$ cat src/rtl/pulse_decoder_pkg.sv
// Shared encodings for the pulse decoder: width FSM, output handshake FSM
// and the data-bit codes produced by pulse-width classification.
package pulse_decoder_pkg;

  typedef enum logic {
    W_LOW  = 1'b0,
    W_HIGH = 1'b1
  } w_state_t;

  typedef enum logic {
    O_IDLE = 1'b0,
    O_DAV  = 1'b1
  } o_state_t;

  localparam logic BIT_SHORT = 1'b0;
  localparam logic BIT_LONG  = 1'b1;

endpackage

$ cat src/rtl/pulse_width_meter.sv
// Measures each high pulse on `in` with a saturating counter and classifies
// it as a short bit, a long bit or an invalid width on the falling-edge cycle.
module pulse_width_meter
  import pulse_decoder_pkg::*;
#(
  parameter int SHORT_LEN = 6,
  parameter int LONG_LEN  = 12,
  parameter int TOL       = 1,
  parameter int CNT_W     = 5
) (
  input  logic clock,
  input  logic reset,
  input  logic in,
  output logic bit_valid,
  output logic bit_value,
  output logic bit_err
);

  localparam logic [CNT_W-1:0] SHORT_MIN = CNT_W'(SHORT_LEN - TOL);
  localparam logic [CNT_W-1:0] SHORT_MAX = CNT_W'(SHORT_LEN + TOL);
  localparam logic [CNT_W-1:0] LONG_MIN  = CNT_W'(LONG_LEN - TOL);
  localparam logic [CNT_W-1:0] LONG_MAX  = CNT_W'(LONG_LEN + TOL);
  localparam logic [CNT_W-1:0] CNT_MAX   = {CNT_W{1'b1}};

  w_state_t         state;
  logic [CNT_W-1:0] cnt;
  logic             fall, is_short, is_long;

  // NOTE: sequential state uses non-blocking assignments so every register
  // samples pre-edge values regardless of statement order.
  always_ff @(posedge clock) begin
    if (reset) begin
      state <= W_LOW;
      cnt   <= '0;
    end else begin
      case (state)
        W_LOW: begin
          if (in) begin
            state <= W_HIGH;
            cnt   <= CNT_W'(1);
          end
        end
        W_HIGH: begin
          if (in) begin
            if (cnt != CNT_MAX) cnt <= cnt + CNT_W'(1);
          end else begin
            state <= W_LOW;
            cnt   <= '0;
          end
        end
      endcase
    end
  end

  // Strobes are decoded from the current state and input so the top level
  // acts on the very edge that samples the falling input.
  // NOTE: every always_comb output gets a default first, so no latch is inferred.
  always_comb begin
    fall      = 1'b0;
    is_short  = 1'b0;
    is_long   = 1'b0;
    bit_valid = 1'b0;
    bit_err   = 1'b0;
    bit_value = BIT_SHORT;
    fall      = (state == W_HIGH) && !in;
    is_short  = (cnt >= SHORT_MIN) && (cnt <= SHORT_MAX);
    is_long   = (cnt >= LONG_MIN) && (cnt <= LONG_MAX);
    bit_valid = fall && (is_short || is_long);
    bit_err   = fall && !(is_short || is_long);
    bit_value = is_long ? BIT_LONG : BIT_SHORT;
  end

endmodule

$ cat src/rtl/pulse_decoder.sv
// Packs classified pulse widths MSB-first into words and hands each word to
// a consumer over the dav_/rfd handshake, flagging invalid widths and overruns.
module pulse_decoder
  import pulse_decoder_pkg::*;
#(
  parameter int SHORT_LEN = 6,
  parameter int LONG_LEN  = 12,
  parameter int TOL       = 1,
  parameter int CNT_W     = 5,
  parameter int BITS      = 8
) (
  input  logic            clock,
  input  logic            reset,
  input  logic            in,
  input  logic            rfd,
  output logic            dav_,
  output logic [BITS-1:0] data,
  output logic            err,
  output logic            ovr
);

  localparam int BC_W = (BITS > 1) ? $clog2(BITS) : 1;

  logic            bit_valid, bit_value, bit_err;
  logic [BITS-1:0] shift, hold, word;
  logic [BC_W-1:0] bit_cnt;
  logic            hold_full, word_done, hold_clear;
  o_state_t        o_state;

  pulse_width_meter #(
    .SHORT_LEN(SHORT_LEN),
    .LONG_LEN (LONG_LEN),
    .TOL      (TOL),
    .CNT_W    (CNT_W)
  ) u_meter (
    .clock    (clock),
    .reset    (reset),
    .in       (in),
    .bit_valid(bit_valid),
    .bit_value(bit_value),
    .bit_err  (bit_err)
  );

  assign word       = {shift[BITS-2:0], bit_value};
  assign word_done  = bit_valid && (bit_cnt == BC_W'(BITS - 1));
  assign hold_clear = (o_state == O_DAV) && !rfd;

  always_ff @(posedge clock) begin
    if (reset) begin
      shift     <= '0;
      bit_cnt   <= '0;
      hold      <= '0;
      hold_full <= 1'b0;
      data      <= '0;
      dav_      <= 1'b1;
      err       <= 1'b0;
      ovr       <= 1'b0;
      o_state   <= O_IDLE;
    end else begin
      err <= bit_err;

      // An invalid width drops the partial word so the next word starts clean.
      if (bit_err) begin
        shift   <= '0;
        bit_cnt <= '0;
      end else if (bit_valid) begin
        shift   <= word;
        bit_cnt <= word_done ? '0 : bit_cnt + BC_W'(1);
      end

      // A word landing on the edge that empties the hold is accepted, not lost.
      if (word_done) begin
        if (hold_full && !hold_clear) begin
          ovr <= 1'b1;
        end else begin
          hold      <= word;
          hold_full <= 1'b1;
        end
      end else if (hold_clear) begin
        hold_full <= 1'b0;
      end

      case (o_state)
        O_IDLE: begin
          if (hold_full && rfd) begin
            data    <= hold;
            dav_    <= 1'b0;
            o_state <= O_DAV;
          end
        end
        O_DAV: begin
          if (!rfd) begin
            dav_    <= 1'b1;
            o_state <= O_IDLE;
          end
        end
      endcase
    end
  end

endmodule

$ cat config.mk
export PLATFORM = ihp-sg13g2
export DESIGN_NAME = pulse_decoder
export DESIGN_NICKNAME = d
export VERILOG_FILES = /design/src/rtl/pulse_decoder_pkg.sv /design/src/rtl/pulse_width_meter.sv /design/src/rtl/pulse_decoder.sv
export SDC_FILE = /design/constraint.sdc
export NUM_CORES = 1
export LEC_CHECK = 0
export ABC_AREA = 1
export BUFFER_PORTS_ARGS = -buffer_cell sg13g2_buf_4
export CORE_AREA = 22 22 122 115
export DETAILED_ROUTE_END_ITERATION = 12
export DIE_AREA = 0 0 144 137
export PLACE_DENSITY = 0.6
export SYNTH_ARGS = -nofsm -noshare
export SYNTH_HDL_FRONTEND = slang
export SYNTH_SLANG_ARGS = --single-unit
$ cat constraint.sdc
create_clock -name clock -period 1.2 [get_ports clock]
set_input_delay 0.12 -clock clock [delete_from_list [all_inputs] [get_ports clock]]
set_output_delay 0.12 -clock clock [all_outputs]
set_load 0.01 [all_outputs]
$ cat ihp-sg13g2_excerpts/config.mk
# Excerpt of ihp-sg13g2/config.mk
# A value set with ?= is a default, which the design's own settings replace.
export DONT_USE_CELLS += \
sg13g2_lgcp_1 \
sg13g2_sighold \
sg13g2_slgcp_1 \
sg13g2_dfrbp_2
export IO_PLACER_V ?= Metal2
export IO_PLACER_H ?= Metal3
export MIN_ROUTING_LAYER    ?= Metal2
export MAX_ROUTING_LAYER    ?= Metal5
$ cat ihp-sg13g2_excerpts/tech.lef
# Excerpt of ihp-sg13g2/lef/sg13g2_tech.lef
LAYER Metal2
  TYPE ROUTING ;
  DIRECTION VERTICAL ;
  PITCH 0.48 ;
  WIDTH 0.20 ;
END Metal2
LAYER Metal3
  TYPE ROUTING ;
  DIRECTION HORIZONTAL ;
  PITCH 0.42 ;
  WIDTH 0.20 ;
END Metal3
LAYER Metal4
  TYPE ROUTING ;
  DIRECTION VERTICAL ;
  PITCH 0.48 ;
  WIDTH 0.20 ;
END Metal4
LAYER Metal5
  TYPE ROUTING ;
  DIRECTION HORIZONTAL ;
  PITCH 0.42 ;
  WIDTH 0.20 ;
END Metal5
# Excerpt of ihp-sg13g2/lef/sg13g2_stdcell.lef
SITE CoreSite
  CLASS CORE ;
  SIZE 0.48 BY 3.78 ;
END CoreSite
$ cat ihp-sg13g2_excerpts/setRC.tcl
# Excerpt of ihp-sg13g2/setRC.tcl
# Resistance in kohm and capacitance in pF, per um of wire. Final timing uses extracted values instead.
set_layer_rc -layer Metal2 -resistance 2.53519E-03 -capacitance 1.69121E-04
set_layer_rc -layer Metal3 -resistance 1.54329E-03 -capacitance 1.82832E-04
set_layer_rc -layer Metal4 -resistance 6.31424E-04 -capacitance 1.66454E-04
set_layer_rc -layer Metal5 -resistance 6.84051E-04 -capacitance 8.57431E-05
set_wire_rc -signal -resistance 2.07259E-03 -capacitance 1.73072E-04
set_wire_rc -clock -resistance 2.48603E-03 -capacitance 1.44812E-04
$ cat ihp-sg13g2_excerpts/cells.lib
/* Parts of the Liberty data used for synthesis and timing (excerpt, values as in the source). It
   holds, for a selection of cell families, the type with the most total area after synthesis. It
   also covers part of the worst setup path after synthesis. Delay tables are given for some arcs of
   that path. Other cells, attributes and tables are omitted. */
/* ihp-sg13g2/lib/sg13g2_stdcell_typ_1p20V_25C.lib */
library (sg13g2_stdcell_typ_1p20V_25C) {
  delay_model : table_lookup;
  capacitive_load_unit (1,pf);
  leakage_power_unit : "1pW";
  time_unit : "1ns";
  voltage_unit : "1V";
  input_threshold_pct_fall : 50;
  input_threshold_pct_rise : 50;
  nom_temperature : 25;
  nom_voltage : 1.2;
  output_threshold_pct_fall : 50;
  output_threshold_pct_rise : 50;
  slew_lower_threshold_pct_fall : 20;
  slew_lower_threshold_pct_rise : 20;
  slew_upper_threshold_pct_fall : 80;
  slew_upper_threshold_pct_rise : 80;
  operating_conditions (sg13g2_stdcell_typ_1p20V_25C) {
    process : 1;
    temperature : 25;
    voltage : 1.2;
  }
  lu_table_template (TIMING_DELAY_7x7ds1) {
    variable_1 : input_net_transition;
    variable_2 : total_output_net_capacitance;
  }
  cell (sg13g2_a21oi_1) {
    area : 9.072;
    cell_leakage_power : 114.477;
    pin (Y) {
      direction : "output";
      function : "!((A1*A2)+B1)";
    }
    pin (A1) {
      direction : "input";
      capacitance : 0.00301392;
    }
    pin (A2) {
      direction : "input";
      capacitance : 0.00304949;
    }
    pin (B1) {
      direction : "input";
      capacitance : 0.00287829;
    }
  }
  cell (sg13g2_buf_8) {
    area : 23.5872;
    pin (X) {
      direction : "output";
      function : "A";
      timing () {
        related_pin : "A";
        timing_sense : positive_unate;
        timing_type : combinational;
        cell_fall (TIMING_DELAY_7x7ds1) {
          index_1 ("0.0186, 0.0966, 0.174, 0.3294, 0.6408, 1.263, 2.5074");
          index_2 ("0.001, 0.1872, 0.312, 0.5184, 0.864, 1.44, 2.4");
          values ( \
            "0.0630408, 0.128584, 0.164302, 0.222447, 0.319423, 0.480942, 0.749679", \
            "0.100198, 0.166951, 0.202729, 0.260967, 0.357986, 0.519298, 0.787991", \
            "0.124937, 0.193854, 0.229647, 0.287936, 0.384826, 0.546217, 0.814808", \
            "0.160674, 0.234479, 0.270332, 0.328381, 0.425315, 0.58644, 0.855168", \
            "0.209615, 0.292884, 0.329405, 0.386781, 0.483137, 0.643491, 0.912004", \
            "0.270826, 0.368124, 0.405768, 0.465241, 0.5607, 0.720198, 0.98756", \
            "0.347584, 0.465706, 0.509064, 0.569767, 0.666411, 0.82741, 1.09411" \
          );
        }
      }
    }
    pin (A) {
      direction : "input";
      capacitance : 0.00856578;
    }
  }
  cell (sg13g2_dfrbpq_1) {
    area : 48.9888;
    cell_leakage_power : 510.516;
    pin (Q) {
      direction : "output";
      function : "IQ";
    }
    pin (CLK) {
      direction : "input";
      capacitance : 0.00276968;
    }
    pin (D) {
      direction : "input";
      capacitance : 0.00141962;
    }
    pin (RESET_B) {
      direction : "input";
      capacitance : 0.00508666;
    }
    ff (IQ,IQN) {
      clear : "RESET_B'";
      clocked_on : "CLK";
      next_state : "D";
    }
  }
  cell (sg13g2_nand2_1) {
    area : 7.2576;
    cell_leakage_power : 81.2456;
    pin (Y) {
      direction : "output";
      function : "!(A*B)";
    }
    pin (A) {
      direction : "input";
      capacitance : 0.00288593;
    }
    pin (B) {
      direction : "input";
      capacitance : 0.00297812;
    }
  }
  cell (sg13g2_nand2_2) {
    area : 10.8864;
    pin (Y) {
      direction : "output";
      function : "!(A*B)";
      timing () {
        related_pin : "A";
        timing_sense : negative_unate;
        timing_type : combinational;
        cell_fall (TIMING_DELAY_7x7ds1) {
          index_1 ("0.0186, 0.0966, 0.174, 0.3294, 0.6408, 1.263, 2.5074");
          index_2 ("0.001, 0.0468, 0.078, 0.1296, 0.216, 0.36, 0.6");
          values ( \
            "0.027759, 0.128487, 0.194985, 0.3049, 0.488909, 0.795165, 1.30555", \
            "0.0486642, 0.169885, 0.237191, 0.347275, 0.531201, 0.837848, 1.34838", \
            "0.0604594, 0.205843, 0.277278, 0.388975, 0.572965, 0.879277, 1.39052", \
            "0.0763355, 0.262417, 0.345925, 0.467489, 0.655471, 0.962134, 1.4726", \
            "0.099341, 0.346731, 0.452737, 0.598365, 0.809961, 1.12933, 1.64114", \
            "0.131764, 0.467953, 0.607116, 0.796369, 1.05556, 1.42464, 1.97195", \
            "0.178595, 0.631576, 0.82412, 1.07624, 1.41814, 1.88283, 2.53313" \
          );
        }
      }
    }
    pin (A) {
      direction : "input";
      capacitance : 0.00559162;
    }
    pin (B) {
      direction : "input";
      capacitance : 0.00571313;
    }
  }
}
# The excerpt's cells in the synthesized netlist
# cell_type count area_um2
set synth_cells_by_type {}
lappend synth_cells_by_type {dfrbpq_1 37 1812.6}
lappend synth_cells_by_type {a21oi_1 23 208.7}
lappend synth_cells_by_type {nand2_1 28 203.2}
lappend synth_cells_by_type {nand2_2 9 98.0}
lappend synth_cells_by_type {buf_8 1 23.6}
lappend synth_cells_by_type {{other types (20)} 109 883.6}
lappend synth_cells_by_type {total 207 3229.6}

# Slew, load and delay along the worst setup path after synthesis
# No wires, ideal clock.
dict set report synth_launch {
  kind {reg2reg}
  launch_clock_arrival_ns 0.0000
}
# cell_type pins edge_in_out in_slew_ns fanout load_cap_pF cell_delay_ns t_out_ns
set synth_path_arcs {}
lappend synth_path_arcs {dfrbpq_1 {CLK to Q} {rise to rise} 0.0000 5 0.0290 0.2281 0.2281}
lappend synth_path_arcs {nand2_1 {B to Y} {rise to fall} 0.1257 1 0.0058 0.0893 0.3174}
lappend synth_path_arcs {nor2_2 {A to Y} {fall to rise} 0.0569 1 0.0057 0.0656 0.3830}
lappend synth_path_arcs {nand2_2 {A to Y} {rise to fall} 0.0449 2 0.0058 0.0460 0.4290}
lappend synth_path_arcs {nand2_1 {A to Y} {fall to rise} 0.0346 1 0.0029 0.0328 0.4618}
lappend synth_path_arcs {nand4_1 {A to Y} {rise to fall} 0.0323 1 0.0036 0.0822 0.5440}
lappend synth_path_arcs {buf_4 {A to X} {fall to fall} 0.0812 7 0.0255 0.1096 0.6536}
lappend synth_path_arcs {buf_8 {A to X} {fall to fall} 0.0360 10 0.0340 0.0830 0.7366}
lappend synth_path_arcs {nand2_2 {A to Y} {fall to rise} 0.0288 1 0.0057 0.0300 0.7666}
lappend synth_path_arcs {nand2_2 {A to Y} {rise to fall} 0.0264 1 0.0028 0.0340 0.8006}
lappend synth_path_arcs {nor2_1 {B to Y} {fall to rise} 0.0281 1 0.0014 0.0407 0.8413}
dict set report synth_capture {
  arrival_time_ns 0.8413
  t_required_ns 1.0802
  setup_slack_ns 0.2389
}

==> impl_metrics.ini <==
[outcome]
run_status = finished clean

[finish]
filler_cell_count = 582
final_nets = 279
utilization_pct = 42.7
multi_input_comb_area_um2 = 1140
diodes = 0
register_area_um2 = 1810
drive_above_1_share_pct = 18.1
syn_to_final_growth_pct = 19.8

[global_route]
antenna_found_initial = 0
grt_max_degree = 9
grt.overflow.total = 0
grt_pass1_vias = 1400
grt_pass1_wl_mm = 7.55
grt_use_total_pct = 3.36

[worst_setup_path]
critPathMaxFanout = 7
critPathArrivalTime_ns = 1.20
cp.required_ns = 1.30
path_class = reg2reg
critPathCaptureType = flip-flop
startpoint_type = flip-flop

[floorplan]
start_util_pct = 35.7
tapCellCount = 0
core.rowCount = 24
num_io_pins = 15
core_area_um2 = 9060
die_width_um = 144
die_h_um = 137
die-area_um2 = 19700

[timing]
setup_ws_ns = 0.101
tightest_slew_ns = 0.230
fin_crit_sh_pct = 91.6
hold_viol_final = 0
fmax_mhz = 910
hold_ws_ns = 0.0462
skew_ns = 0.00458
setup_violations = 0
maxSlewHeadroom_pct = 90.8
drv_fanout = 0
rsz0062_at_grt = no
finalSetupTns_ns = 0
min_period_ns = 1.10
final-max-slew-violation-count = 0

[drt]
drt-pass1-iter-count = 4
ant_nets = 0
routed_wl_mm = 4.29
routedWlPerCell_um = 15.5
drc = 0
via_per_inst = 4.86
vias = 1341
first_iter_violations = 47

[logic_synthesis]
synth.largest_area_cell = dfrbpq_1
ys_types = 25
synth-main-ff-cell = dfrbpq_1
yosysSeqAreaShare_pct = 56.1
synth_top_area_share_pct = 56.1
avgSynthCellArea_um2 = 15.6
synth_area_leaders = dfrbpq_1 (56%), a21oi_1 (6.5%), nand2_1 (6.3%)
syn_inst = 207
synthTopCellsByCount = dfrbpq_1 (37), nand2_1 (28), inv_1 (27)
syn_area_um2 = 3230
yosysMostFrequentCell = dfrbpq_1
ys_ff_latch = 37
yosysWarningCount = 1

[clock_tree]
cts_made_buffers = 9
clock_latency_ns = 0.22
cts.clk_slew.worst_paths_ns = 0.04
cts_tree = built
cts_buffer_depth = 2
htree_levels = 3
cts.sinks = 37
clockRootBuffer = buf_4
cts_setup_buffers = 0

[hold_path]
hp-class = in2reg

[pwr]
p_per_area_nw_per_um2 = 592
p_total_uw = 2290
ir_drop_v = 0.00894
p_leak_uw = 0.334

[placement]
place.gp.congestion = 0.477
dp_hpwl_mm = 3.41
pre_cts_ws_ns = 0.0845
port_buffers = 14

[job]
cap_violations = 0
-- final cells by class --
type	instances	share of cell area [%]
Sequential cell	37	46.9
Multi-Input combinational cell	130	29.4
Timing Repair Buffer	27	7.74
Tie cell	37	6.94
Inverter	33	5.20
Clock buffer	9	3.38
Clock inverter	3	0.422
-- report_power, final --
part,internal (uW),switching [uW],total (uW)
Combinational,15.9,42.4,58.4
Sequential,1670,5.61,1680
Clock,282,274,556
-- flip-flops by register name, indices dropped and copies added (netlist names), 3 cells and up --
name	flops
hold	8
u_meter.cnt	5
data	8
bit_cnt	3
shift	7
-- critical path, cell delays in order, from the launching register on --
cell and delay, ns:
dfrbpq_1 0.26, nand2_1 0.10, nor2_2 0.07, nand2_2 0.05, nand2_1 0.04, nand4_1 0.14
buf_2 0.15, nand2_1 0.04, nand2_1 0.04, nor2_1 0.07
-- stage by stage --
| stage | std cells | instance area, um^2 |
|---|---|---|
| 5_1_grt | 276 | 3870 |
| 3_5_place_dp | 264 | 3720 |
| 6_report | 276 | 3870 |
| 4_1_cts | 276 | 3870 |
| 2_1_floorplan | 243 | 3490 |
| 3_3_place_gp | 264 | 3720 |
-- cell families after synthesis --
kind of cell,after synthesis,share of synthesized area [%]
AO/OA/AOI/OAI,37,10.4
buffers and inverters,39,8.37
XOR/XNOR,1,0.449
other,1,0.225
flip-flops,37,56.1
AND/OR/NAND/NOR,92,24.4
-- final timing paths --
path | start | end | slack (ns) | cells past startpoint
min reg2reg | data[1] | data[1] | 0.29 | 2
min | reset | u_meter.cnt[1] | 0.05 | 2
max | u_meter.cnt[3] | hold[1] | 0.10 | 9
max reg2reg | u_meter.cnt[3] | hold[1] | 0.10 | 9
-- repair_timing --
action	in CTS	in global routing
resized for setup	0	2
setup endpoints to repair	0	5
hold buffers	0	0
-- layout by cell type, fill, tap and decap left out, types with 2 or more instances in the layout --
cell / instances
inv_4: 3
buf_4: 23
nand2_1: 28
tiehi: 37
o21ai_1: 14
nor3_1: 5
nand2b_1: 2
nor2_2: 8
inv_1: 30
nand3_1: 11
a21oi_1: 23
dfrbpq_1: 36
buf_1: 12
inv_2: 3
nor2_1: 23
nand2_2: 9
-- routing by layer --
metal,GRT usage (%),routed length [um],vias to the layer above
Metal1,-,-,784
Metal3,5.55,1950,6
Metal5,0,0,-
Metal2,8.22,2320,551
Metal4,0,11,0
(Power assumes the default switching activity.)
